--- src/rtl/load_store_unit.sv ---
// MEM-stage load/store unit: req/ack data bus, lane steering, write masks, load extension.
// Latency: done 2 cycles after acceptance (1 beat), 3 (split), 1 (fault); bus wait states add cycles.
// Backpressure: stall holds the pipeline until RESP; bus beats wait on bus_ack. LSU_MISALIGNED_EN splits spills.
module load_store_unit #(
    parameter int XLEN = 32,
    parameter int AW   = 32
) (
    input  logic              clk,
    input  logic              reset,
    input  logic              req_valid,
    input  logic              req_we,
    input  logic [1:0]        req_size,
    input  logic              req_unsigned,
    input  logic [AW-1:0]     req_addr,
    input  logic [XLEN-1:0]   req_wdata,
    output logic              stall,
    output logic              done,
    output logic              fault,
    output logic [XLEN-1:0]   rdata,
    output logic              bus_req,
    output logic              bus_we,
    output logic [AW-1:0]     bus_addr,
    output logic [XLEN-1:0]   bus_wdata,
    output logic [XLEN/8-1:0] bus_wmask,
    input  logic              bus_ack,
    input  logic [XLEN-1:0]   bus_rdata
);
    localparam int NB  = XLEN / 8;
    localparam int NB2 = 2 * NB;
    localparam int OW  = $clog2(NB);

    typedef enum logic [1:0] {S_IDLE, S_BEAT1, S_BEAT2, S_RESP} state_t;
    state_t r_state, w_next;

    logic              r_bus_req, r_bus_we, r_fault, r_uns, r_split;
    logic [AW-1:0]     r_bus_addr;
    logic [XLEN-1:0]   r_bus_wdata, r_wdata2, r_beat1, r_rdata;
    logic [NB-1:0]     r_bus_wmask, r_wmask2;
    logic [1:0]        r_size;
    logic [OW-1:0]     r_off;

    logic [OW-1:0]     w_off;
    logic [3:0]        w_bytes;
    logic              w_spill, w_illegal, w_misal, w_fault, w_split;
    logic [NB2-1:0]    w_mask2x;
    logic [2*XLEN-1:0] w_wdata2x, w_rd2x;
    logic [XLEN-1:0]   w_raw, w_lmask, w_ext;
    logic              w_sign;

    assign w_off = req_addr[OW-1:0];

    always_comb begin
        case (req_size)
            2'd0:    w_bytes = 4'd1;
            2'd1:    w_bytes = 4'd2;
            2'd2:    w_bytes = 4'd4;
            default: w_bytes = 4'd8;
        endcase
    end

    assign w_spill   = (5'(w_off) + 5'(w_bytes)) > 5'(NB);
    assign w_illegal = (XLEN == 32) && (req_size == 2'd3);
    assign w_misal   = (5'(w_off) & (5'(w_bytes) - 5'd1)) != 5'd0;
    assign w_mask2x  = NB2'((16'd1 << w_bytes) - 16'd1) << w_off;
    assign w_wdata2x = {{XLEN{1'b0}}, req_wdata} << {w_off, 3'b000};

`ifdef LSU_MISALIGNED_EN
    assign w_fault = w_illegal;
    assign w_split = w_spill;
`else
    assign w_fault = w_illegal | w_misal;
    assign w_split = 1'b0;
`endif

    // Second beat supplies the upper half of the two-word window; single beats leave it zero.
    assign w_rd2x = (r_state == S_BEAT2) ? {bus_rdata, r_beat1} : {{XLEN{1'b0}}, bus_rdata};
    assign w_raw  = XLEN'(w_rd2x >> {r_off, 3'b000});

    always_comb begin
        case (r_size)
            2'd0:    begin w_lmask = XLEN'(8'hFF);         w_sign = w_raw[7];  end
            2'd1:    begin w_lmask = XLEN'(16'hFFFF);      w_sign = w_raw[15]; end
            2'd2:    begin w_lmask = XLEN'(32'hFFFF_FFFF); w_sign = w_raw[31]; end
            default: begin w_lmask = '1;                   w_sign = 1'b0;      end
        endcase
        w_ext = (w_raw & w_lmask) | ((w_sign && !r_uns) ? ~w_lmask : '0);
    end

    always_comb begin
        w_next = r_state;
        case (r_state)
            S_IDLE:  if (req_valid) w_next = w_fault ? S_RESP : S_BEAT1;
            S_BEAT1: if (bus_ack)   w_next = r_split ? S_BEAT2 : S_RESP;
            S_BEAT2: if (bus_ack)   w_next = S_RESP;
            default: w_next = S_IDLE;
        endcase
    end

    always_ff @(posedge clk or posedge reset) begin
        if (reset) begin
            r_state     <= S_IDLE;
            r_bus_req   <= 1'b0;
            r_bus_we    <= 1'b0;
            r_bus_addr  <= '0;
            r_bus_wdata <= '0;
            r_bus_wmask <= '0;
            r_wdata2    <= '0;
            r_wmask2    <= '0;
            r_beat1     <= '0;
            r_rdata     <= '0;
            r_fault     <= 1'b0;
            r_uns       <= 1'b0;
            r_split     <= 1'b0;
            r_size      <= '0;
            r_off       <= '0;
        end else begin
            r_state <= w_next;
            case (r_state)
                S_IDLE: if (req_valid) begin
                    r_size  <= req_size;
                    r_uns   <= req_unsigned;
                    r_off   <= w_off;
                    r_fault <= w_fault;
                    r_split <= w_split;
                    if (w_fault) begin
                        r_rdata <= '0;
                    end else begin
                        r_bus_req   <= 1'b1;
                        r_bus_we    <= req_we;
                        r_bus_addr  <= {req_addr[AW-1:OW], {OW{1'b0}}};
                        r_bus_wdata <= req_we ? w_wdata2x[XLEN-1:0] : '0;
                        r_bus_wmask <= req_we ? w_mask2x[NB-1:0] : '0;
                        r_wdata2    <= req_we ? w_wdata2x[2*XLEN-1:XLEN] : '0;
                        r_wmask2    <= req_we ? w_mask2x[NB2-1:NB] : '0;
                    end
                end
                S_BEAT1: if (bus_ack) begin
                    r_beat1 <= bus_rdata;
                    if (r_split) begin
                        r_bus_addr  <= r_bus_addr + AW'(NB);
                        r_bus_wdata <= r_wdata2;
                        r_bus_wmask <= r_wmask2;
                    end else begin
                        r_bus_req <= 1'b0;
                        r_rdata   <= r_bus_we ? '0 : w_ext;
                    end
                end
                S_BEAT2: if (bus_ack) begin
                    r_bus_req <= 1'b0;
                    r_rdata   <= r_bus_we ? '0 : w_ext;
                end
                default: r_fault <= 1'b0;
            endcase
        end
    end

    assign stall     = req_valid && (r_state != S_RESP) && !reset;
    assign done      = (r_state == S_RESP);
    assign fault     = r_fault;
    assign rdata     = r_rdata;
    assign bus_req   = r_bus_req;
    assign bus_we    = r_bus_we;
    assign bus_addr  = r_bus_addr;
    assign bus_wdata = r_bus_wdata;
    assign bus_wmask = r_bus_wmask;
endmodule
--- config.mk ---
export PLATFORM = ihp-sg13g2
export DESIGN_NAME = load_store_unit
export DESIGN_NICKNAME = d
export VERILOG_FILES = /design/src/rtl/load_store_unit.sv
export SDC_FILE = /design/constraint.sdc
export NUM_CORES = 1
export LEC_CHECK = 0
export CORE_MARGIN = 17
export CORE_UTILIZATION = 50
export DETAILED_ROUTE_END_ITERATION = 8
export DONT_BUFFER_PORTS = 1
export PLACE_DENSITY = 0.7
export SLEW_MARGIN = 40
export SYNTH_ARGS = -nofsm -noshare
export SYNTH_HDL_FRONTEND = slang
export SYNTH_SLANG_ARGS = --single-unit
--- constraint.sdc ---
create_clock -name clk -period 2.93 [get_ports clk]
set_clock_uncertainty 0.05 [all_clocks]
set_input_delay 0.293 -clock clk [delete_from_list [all_inputs] [get_ports clk]]
set_output_delay 0.293 -clock clk [all_outputs]
set_load 0.01 [all_outputs]
# Yosys cells after proc, flatten, opt, wreduce, memory -nomap -nowiden

Cells that the tools add are included.

Logic and storage cells: 91
Bits in registers: 142
Input port bits: 104
Output and inout bits: 105

Reduce and logical (&&, ||, !) cells: 20
Shift-type cells: 4
Equal/unequal tests: 14
$add $sub $neg: 2
Mux-type cells: 31
Bitwise gates (word level): 8

Operator list:

| operator                                                            | number |
|---|---|
| 32-bit 2-to-1 mux                                                   | 12 |
| 32-bit one-hot mux with 2 select lines                              | 2 |
| 64-bit 2-to-1 mux                                                   | 1 |
| 64-bit by 5-bit >> shifter with 32-bit output                       | 1 |
| 32-bit AND                                                          | 1 |
| 32-bit inverter                                                     | 1 |
| 32-bit bitwise OR                                                   | 1 |
| 32-bit by 5-bit << shifter with 32-bit output                       | 1 |
| 4-bit 2-to-1 mux                                                    | 4 |
| 5-bit AND reduction                                                 | 3 |
| 2-bit inequality test (second input constant)                       | 6 |
| 4-bit one-hot mux with 3 select lines                               | 1 |
| 2-bit == test (second input constant)                               | 5 |
| 1-bit by 4-bit << shifter with 8-bit output (first input constant)  | 1 |
| 8-bit by 2-bit << shifter with 4-bit output                         | 1 |
| 8-bit by 1-bit subtractor with 8-bit output (second input constant) | 1 |
| 2-bit by 1-bit == test with 1-bit output (second input constant)    | 3 |
| 2-bit logical NOT                                                   | 3 |
| 2-bit 2-to-1 mux                                                    | 3 |
| 2-bit AND reduction                                                 | 3 |
| 3-bit AND reduction                                                 | 2 |
| 2-bit by 5-bit AND with 5-bit output                                | 1 |
| 5-bit nonzero test                                                  | 1 |
| 4-bit by 1-bit subtractor with 5-bit output (second input constant) | 1 |
| other kinds (11)                                                    | 20 |

# Longest topological paths before layout

Gate-level depths: netlist of the first run.

Depth in word-level cells: 10
Depth in mapped cells: 10
Gate-level depth less buffers: 5

# Worst setup path after synthesis of the first run

Ideal clock, no wire load.

Path kind: register to register
Start: register r_off[0]
End: register r_rdata[16] (netlist: rdata[16])
Slack: 1.680 ns
Stages on the path, launching flop included: 10
Library setup time: 0.126 ns
Arrival: 1.074 ns
Data required time: 2.754 ns
Buffers on the path: 4
Clock period less this slack: 1.250 ns
Cells stage by stage: dfrbpq_1 -> buf_8 -> mux4_1 -> mux2_1 -> and4_1 -> buf_4 -> nor2b_2 -> buf_8 -> buf_8 -> nand3_1

Word-level cells in the longest chain between the ends: 8
Elaborated cells on any way between the ends: 9
Those cells by class: 1 x shift; 5 x mux; 2 x bitwise; 1 x reduce/logical

Ends and longest elaborated chain:

| item                                            | line     | text |
|---|---|---|
| start: declaration                              | 40       | `logic [OW-1:0] r_off;` |
| start signal: assignment                        | 122      | `r_off <= w_off;` |
| 64-bit by 5-bit >> shifter with 32-bit output * | 77       | `assign w_raw = XLEN'(w_rd2x >> {r_off, 3'b000});` |
| 1-bit one-hot mux with 3 select lines           | 80       | `case (r_size)` |
| 1-bit logical AND                               | 86       | `w_ext = (w_raw & w_lmask) \| ((w_sign && !r_uns) ? ~w_lmask : '0);` |
| 32-bit 2-to-1 mux                               | 86       |  |
| 32-bit bitwise OR *                             | 86       |  |
| 32-bit 2-to-1 mux *                             | 145, 150 |  |
| 32-bit 2-to-1 mux *                             | 137      | `S_BEAT1: if (bus_ack) begin` |
| 32-bit one-hot mux with 2 select lines *        | 118      | `case (r_state)` |
| end signal: assignment                          | 145      | `r_rdata <= r_bus_we ? '0 : w_ext;` |
| end signal: assignment                          | 150      | `r_rdata <= r_bus_we ? '0 : w_ext;` |
| end: declaration                                | 37       | `logic [XLEN-1:0] r_bus_wdata, r_wdata2, r_beat1, r_rdata;` |

Every way passes the cells marked *; elsewhere a longest branch is shown, timed or not. The select of a mux whose other input is x is not followed.
A chain may end at the register's enable or synchronous reset.

# Worst setup path after layout of the first run

Start: register r_off[0]
End: register r_rdata[10] (netlist: rdata[10])

Same word-level chain as after synthesis.

==> metrics.yaml, run 1 <==
logic_synthesis:
  avgSynthCellArea_sq_um: 20.1
  ys_ff_latch: 140
  yosysSeqAreaShare: 0.517
  ys_warn_count: 1
  synth_cell_types: 30
  syn_inst: 658
  syn-cell-area_sq_um: 13300
clocking:
  insertion_delay_ns: 0.38
  post_cts_resized: 0
  cts_tree: "built"
  cts_buffer_depth: 3
  postCtsSetupBuffers: 0
  htree_levels: 5
  cts_sinks: 140
  cts_made_buffers: 49
  cts_root_buffer: "buf_8"
  postCtsHoldBufs: 51
  clk_pin_slew_ns: 0.03
global_routing:
  antenna_found_initial: 0
  grt_overflow: 0
  globalRoutemetal3Util: 0.167
  grtUsagemetal2: 0.239
  globalRoutemetal4Util: 0.00514
  grt_pass1_wl_mm: 43.6
  grt_pass1_vias: 5752
  grt-busiest-layer: "Metal2"
  track_usage: 0.101
  grt_max_degree: 47
die:
  ios: 209
  initial_core_util: 0.515
  die_x_um: 197
  die_h_um: 197
  row_count: 42
  core_sq_um: 25800
  dieArea_sq_um: 38700
  taps: 0
drt:
  dr_wl_metal3_mm: 14.1
  wl_metal4_um: 992
  routed-via-count: 5608
  final_antenna_net_count: 0
  wl_metal2_mm: 15.1
  wl_per_cell_um: 37.3
  drc: 0
  vias_per_cell: 6.93
  drt_iter0_drc: 338
  dr.pass1.iters: 4
  wl_mm: 30.2
setup_path:
  cp-start-kind: "flop"
  required_ns: 3.12
  crit_fanout: 8
  critPathKind: "reg -> reg"
  cp_data_arrival_time_ns: 2.03
  end_kind: "flop"
  rrSetupSlack_ns: 1.09
  ff2ff_path_depth: 8
final_layout:
  fin_nets: 903
  diodes: 0
  multi_input_area_sq_um: 5470
  fillers: 1198
  mostFrequentLayoutCells: "dfrbpq_1 (140), mux2_1 (97), buf_1 (78)"
  post-route-util: 0.614
  layout_commonest_cell: "dfrbpq_1"
  stdcell_area_sq_um: 15800
  drive_gt1_frac: 0.0680
  syn2layout_area_growth_pct: 19.2
  final-seq-area_sq_um: 6860
timing:
  timing.fmax_mhz: 544
  drv_fanout: 1
  fin_hold_ws_ns: 0.0117
  relSlewSlack: 0.798
  tightestPinTransition_ns: 0.506
  rsz0062_at_grt: "no"
  finalHoldViolations: 0
  setup_viol: 0
  setup_tns_ns: 0
  fin_crit_sh: 0.627
  drv_slew: 0
  fin_crit_ns: 1.84
placed_design:
  place_area_sq_um: 13100
  hpwl_mm: 22.4
  port_buffers: 0
  place.gp.congestion: 0.603
run:
  max_cap_violations: 0
pwr:
  leakagePower_nw: 759
  ir_drop_v: 0.00588
  cellPowerDensity_nw_per_um2: 541
run_status:
  violations: "fanout limit"
  outcome: "complete, but fails checks"
worst_hold_path:
  hold_depth: 1
  hold_class: "in -> reg"
## layer usage
metal | up-vias | share of wire
Metal1 | 2775 | -
Metal2 | 2684 | 0.50
Metal3 | 149 | 0.47
Metal4 | 0 | 0.033
Metal5 | - | 0
## logic make-up after synthesis
logic type | Yosys count | synth area share
XOR/XNOR | 1 | 0.00109
other | 1 | 0.000547
multiplexers | 122 | 0.205
flip-flops | 140 | 0.517
buffers and inverters | 97 | 0.0695
AND/OR/NAND/NOR | 158 | 0.107
AO/OA/AOI/OAI | 139 | 0.100
## through the flow
step / power (mW) / instances / setup WS (ns)
finish: 8.55 / 809 / 1.09
global route: 8.91 / 809 / 0.972
CTS: 8.55 / 790 / 1.16
detailed placement: 6.16 / 678 / 1.15
global placement: 6.09 / 678 / 1.23
floorplan: 5.80 / 659 / 1.16
## path summary, 6_finish.rpt
kind | to | from
max in group asynchronous | bus_wdata[12] | reset
setup reg to reg | rdata[10] | r_off[0]
hold / removal | r_beat1[29] | bus_rdata[29]
hold reg to reg | r_uns | r_uns
setup / recovery | rdata[10] | r_off[0]
min in group asynchronous | r_state[0] | reset
## flip-flops by register name, indices dropped and copies added, names as in the netlist
signal     cells
bus_wdata     32
r_beat1       32
rdata         32
bus_addr      30
bus_wmask      4
r_off          2
r_size         2
r_state        2
bus_req        1
bus_we         1
fault          1
r_uns          1
## report_power, final
group,total [mW],switching (mW),internal [mW]
registers,4.33,0.572,3.76
logic,1.89,0.813,1.07
clock network,2.33,0.697,1.63
## worst max-delay path, cell delays in order (launching register included)
cell      delay [ns]
dfrbpq_1        0.30
buf_1           0.24
buf_1           0.24
buf_1           0.22
buf_1           0.22
a21oi_1         0.11
o21ai_1         0.14
a21oi_1         0.10
o21ai_1         0.09
## cells in the mapped netlist
cell type / count / share of area
nand2_1: 45 / 0.025
nor3_2: 2 / 0.0025
buf_16: 1 / 0.0034
nand4_1: 1 / 0.00082
mux4_1: 25 / 0.072
inv_1: 40 / 0.016
nand2b_1: 5 / 0.0034
nand3_1: 48 / 0.033
nand3b_1: 8 / 0.0077
o21ai_1: 62 / 0.042
dfrbpq_1: 140 / 0.52
a21o_1: 1 / 0.00096
xnor2_1: 1 / 0.0011
nor2b_2: 1 / 0.00096
a21oi_1: 42 / 0.029
nor4_2: 1 / 0.0016
nor3_1: 2 / 0.0014
nor2_1: 5 / 0.0027
buf_1: 19 / 0.010
buf_8: 9 / 0.016
or2_1: 2 / 0.0014
and4_1: 2 / 0.0022
mux2_1: 97 / 0.13
nor2b_1: 34 / 0.023
buf_2: 18 / 0.012
nor2_2: 1 / 0.00082
a22oi_1: 34 / 0.028
buf_4: 10 / 0.011
tielo: 1 / 0.00055
and2_1: 1 / 0.00068
## layout make-up
| cell class | count | area share |
|---|---|---|
| Timing Repair Buffer | 146 | 0.106 |
| Sequential cell | 140 | 0.434 |
| Multi-Input combinational cell | 420 | 0.346 |
| Clock buffer | 49 | 0.0951 |
| Inverter | 40 | 0.0139 |
| Clock inverter | 12 | 0.00413 |
| Tie cell | 2 | 0.000918 |
(Power assumes the default switching activity.)
==> run 2: changes to the inputs <==
Settings changed: PLACE_DENSITY 0.7 to 0.68.
Clock period 2.93 ns to 1.8 ns, I/O delays scaled along.
==> run 2 against run 1 <==
The flow still finishes with violations (fanout limit); die area unchanged; count of clock-buffer cells in the layout unchanged; combinational power increased by 74%; routed wire length increased by 6.1%; clock power increased by 64%; total power increased by 65%; sequential share of layout area decreased by 1.6 points; sequential cell count unchanged; worst hold slack got worse by 0.0018 ns; critical path type unchanged.
==> metrics.yaml, run 2 (synthesis gave the netlist of run 1 again) <==
setup_path:
  crit_fanout: 8
  end_kind: "flop"
  critPathKind: "reg -> reg"
  cp-start-kind: "flop"
  rrSetupSlack_ns: 0.11
  required_ns: 2.00
  cp_data_arrival_time_ns: 1.89
global_routing:
  grt_pass1_vias: 5932
  track_usage: 0.108
  antenna_found_initial: 0
  grt_overflow: 0
  grt_max_degree: 46
  grt_pass1_wl_mm: 47.0
timing:
  setup_viol: 0
  finalHoldViolations: 0
  fin_crit_sh: 0.938
  post-route-worst-setup-slack_ns: 0.112
  fin_crit_ns: 1.69
  drv_fanout: 1
  relSlewSlack: 0.821
  tightestPinTransition_ns: 0.449
  setup_tns_ns: 0
  drv_slew: 0
  timing.fmax_mhz: 593
clocking:
  cts_root_buffer: "buf_8"
  clk_pin_slew_ns: 0.03
  cts_buffer_depth: 3
  cts_sinks: 140
  cts_made_buffers: 49
  cts_tree: "built"
  insertion_delay_ns: 0.37
  htree_levels: 5
placed_design:
  placedCellCount: 691
  pre_cts_slack_ns: 0.323
  place.gp.congestion: 0.604
  port_buffers: 0
  hpwl_mm: 22.6
final_layout:
  mostFrequentLayoutCells: "dfrbpq_1 (140), mux2_1 (97), dlygate4sd3_1 (95)"
  syn2layout_area_growth_pct: 23.9
  layout_commonest_cell: "dfrbpq_1"
  fin_nets: 948
  diodes: 0
  post-route-util: 0.638
  instances_no_fill: 854
  drive_gt1_frac: 0.0808
drt:
  wl_per_cell_um: 37.5
  wl_mm: 32.0
  dr.pass1.iters: 4
  drc: 0
  routed-via-count: 5873
  drt_iter0_drc: 332
  final_antenna_net_count: 0
  vias_per_cell: 6.88
die:
  die_h_um: 197
  row_count: 42
  core_sq_um: 25800
  taps: 0
  initial_core_util: 0.515
  dieArea_sq_um: 38700
  ios: 209
  die_x_um: 197
run_status:
  outcome: "complete, but fails checks"
  violations: "fanout limit"
pwr:
  ir_drop_v: 0.00929
  leakagePower_nw: 733
  cellPowerDensity_nw_per_um2: 860
run:
  max_cap_violations: 0
worst_hold_path:
  hold_class: "in -> reg"
## run 2: changes by cell type in the layout (fill, tap and decap cells not counted), sizes merged
cell | previous run | this run
buf | 127 | 145
dlygate4sd3 | 68 | 95
## run 2: area by class of cell
cell class	count	area (sq um)
Fill cell	1171	9320
Sequential cell	140	6860
Clock inverter	12	65.3
Tie cell	2	14.5
Inverter	40	220
Multi-Input combinational cell	420	5470
Timing Repair Buffer	191	2300
Clock buffer	49	1500
## run 2: path summary, 6_finish.rpt
kind	depth (start not counted)	from	end
worst max register to register	9	r_state[1]	bus_wdata[30]
worst max-delay path	9	r_state[1]	bus_wdata[30]
min in group asynchronous	2	reset	r_beat1[7]
worst min register to register	1	r_uns	r_uns
max in group asynchronous	3	reset	bus_wdata[8]
worst min-delay path	3	req_wdata[8]	bus_wdata[8]
## run 2: critical path, cell delays in order, from the launching register on
cell	delay (ns)
dfrbpq_1	0.25
nor2_2	0.13
o21ai_1	0.11
nor2_1	0.10
buf_2	0.15
buf_1	0.12
buf_2	0.12
nand3_1	0.08
dlygate4sd3_1	0.41
o21ai_1	0.04
## run 2: through the flow
stage          cell area, sq um  hold slack [ns]  total power, mW
2_1_floorplan             13300            0.209             9.44
4_1_cts                   16300        0.0000535             14.1
5_1_grt                   16400          0.00236             14.7
3_5_place_dp              13300            0.222             10.1
6_report                  16400          0.00991             14.1
3_3_place_gp              13300            0.216             9.97
## run 2: repair_timing
action                     CTS  global route
setup endpoints to repair    0             1
setup buffers                0             0
gates resized for setup      0             3
hold endpoints to repair   105             4
hold buffers                88             7
## run 2: power by group
part | switching (mW) | internal (mW)
clock | 1.16 | 2.65
combinational | 1.42 | 1.86
sequential | 0.922 | 6.12
## run 2: routing by layer
| metal | routed length (um) | up-vias | GRT usage |
|---|---|---|---|
| Metal4 | 823 | 0 | 0.00309 |
| Metal3 | 14700 | 143 | 0.173 |
| Metal1 | - | 2865 | - |
| Metal5 | 0 | - | 0 |
| Metal2 | 16500 | 2865 | 0.266 |
==> run 3: changes to the inputs <==
Clock period 1.8 ns to 2.1 ns, I/O delays scaled along.
==> run 3 against run 2 <==
The run still ends with fanout limit unresolved; final cell count is 1.8% lower; sequential cell count stayed put; non-clock buffer count fell by 15; combinational power decreased by 17%; maximum frequency down 9.5%; die area is the same; global-route usage barely moved; total power fell by 15%; first-iteration DRC count rose by 9.9%; clock power fell by 15%.
==> metrics.yaml, run 3 (synthesis gave the netlist of run 1 again) <==
pwr:
  ir_drop_v: 0.00712
  leakagePower_nw: 744
  p_clk_frac: 0.270
  power_frac_comb: 0.227
  intPower_mw: 9.06
  cellPowerDensity_nw_per_um2: 743
  pwr-share-seq: 0.503
  switching_power_mw: 2.96
  switching_share: 0.246
setup_path:
  end_kind: "flop"
  ff2ff_path_depth: 8
  timing.rr.start: "r_state[1]"
  cp-start-kind: "flop"
  rrSetupSlack_ns: 0.23
  crit_fanout: 8
  cp_data_arrival_time_ns: 2.06
  required_ns: 2.29
  reg2reg_to: "bus_wdata[29]"
  critPathKind: "reg -> reg"
global_routing:
  track_usage: 0.108
  antenna_found_initial: 0
  grt_max_degree: 47
  grt_pass1_vias: 6056
  grt_pass1_wl_mm: 46.6
  grt_overflow: 0
clocking:
  cts_tree: "built"
  cts_sinks: 140
  post_cts_resized: 0
  htree_levels: 5
  cts_root_buffer: "buf_8"
  insertion_delay_ns: 0.37
  cts_made_buffers: 49
  cts_buffer_depth: 3
  clk_pin_slew_ns: 0.02
drt:
  dr.pass1.iters: 4
  final_antenna_net_count: 0
  drc: 0
  wl_mm: 31.5
  vias_per_cell: 6.90
  routed-via-count: 5790
  drt_iter0_drc: 365
  wl_per_cell_um: 37.5
timing:
  setup_tns_ns: 0
  tightestPinTransition_ns: 0.471
  drv_fanout: 1
  rsz0062_at_grt: "no"
  fin_crit_sh: 0.888
  finalHoldViolations: 0
  setup_viol: 0
  relSlewSlack: 0.812
  drv_slew: 0
  fin_crit_ns: 1.87
  timing.fmax_mhz: 536
placed_design:
  place.gp.congestion: 0.602
  hpwl_mm: 22.9
  port_buffers: 0
run:
  max_cap_violations: 0
die:
  core_sq_um: 25800
  dieArea_sq_um: 38700
  die_x_um: 197
  ios: 209
  taps: 0
  die_h_um: 197
  row_count: 42
  initial_core_util: 0.515
final_layout:
  diodes: 0
  drive_gt1_frac: 0.0727
  syn2layout_area_growth_pct: 22.1
  fillers: 1178
  fin_nets: 933
  mostFrequentLayoutCells: "dfrbpq_1 (140), mux2_1 (97), buf_1 (86)"
  post-route-util: 0.628
  layout_commonest_cell: "dfrbpq_1"
worst_hold_path:
  hold_class: "in -> reg"
  min-delay-start: "req_addr[0]"
  hold_depth: 3
  hold_end: "bus_wmask[2]"
run_status:
  violations: "fanout limit"
  outcome: "complete, but fails checks"
## run 3: layout make-up
| cell class | count | area, sq um | share of cell area |
|---|---|---|---|
| Inverter | 40 | 220 | 0.0136 |
| Clock buffer | 49 | 1500 | 0.0929 |
| Timing Repair Buffer | 176 | 2060 | 0.127 |
| Multi-Input combinational cell | 420 | 5470 | 0.338 |
| Sequential cell | 140 | 6860 | 0.424 |
| Tie cell | 2 | 14.5 | 0.000897 |
| Clock inverter | 12 | 65.3 | 0.00403 |
## run 3: power groups by stage
stage                     clock (mW)  sequential [mW]  combinational [mW]
final                           3.25             6.04                2.73
after global routing            3.41             6.16                2.96
after CTS                       3.26             6.06                2.69
after detailed placement           0             6.07                2.57
after global placement             0             6.05                2.49
after floorplan                    0             5.75                2.35
## run 3: repair_timing
item	CTS	global route
hold buffers	82	2
endpoints found under the hold margin	99	1
setup buffers	0	0
## run 3: worst max-delay path by stage
| stage | startpoint | end | depth (start not counted) |
|---|---|---|---|
| floorplan | reset | bus_addr[10] | 1 |
| global placement | r_state[0] | rdata[9] | 7 |
| detailed placement | r_state[1] | bus_wmask[3] | 6 |
| CTS | r_state[1] | bus_wdata[29] | 8 |
| global route | r_state[1] | bus_wdata[29] | 8 |
| finish | r_state[1] | bus_wdata[29] | 8 |
## run 3: stage by stage
| step | instances | hold WS (ns) | worst slack [ns] | power [mW] | instance area [sq um] |
|---|---|---|---|---|---|
| finish | 839 | 0.0275 | 0.235 | 12.0 | 16200 |
| global route | 839 | 0.0151 | 0.103 | 12.5 | 16200 |
| CTS | 831 | 0.00488 | 0.248 | 12.0 | 16100 |
| detailed placement | 688 | 0.249 | 0.502 | 8.64 | 13200 |
| global placement | 688 | 0.248 | 0.562 | 8.54 | 13200 |
| floorplan | 659 | 0.238 | 0.411 | 8.09 | 13300 |
## run 3: worst max-delay path, stage by stage, from the launching register on
cell           delay [ns]
dfrbpq_1             0.23
nor2_1               0.17
o21ai_1              0.14
nor2_1               0.24
buf_2                0.20
buf_1                0.17
nand3_1              0.10
dlygate4sd3_1        0.40
o21ai_1              0.04
## run 3: metal layers
layer,global-route usage,wire length (um)
Metal4,0.00354,948
Metal2,0.257,15900
Metal5,0,0
Metal3,0.179,14700
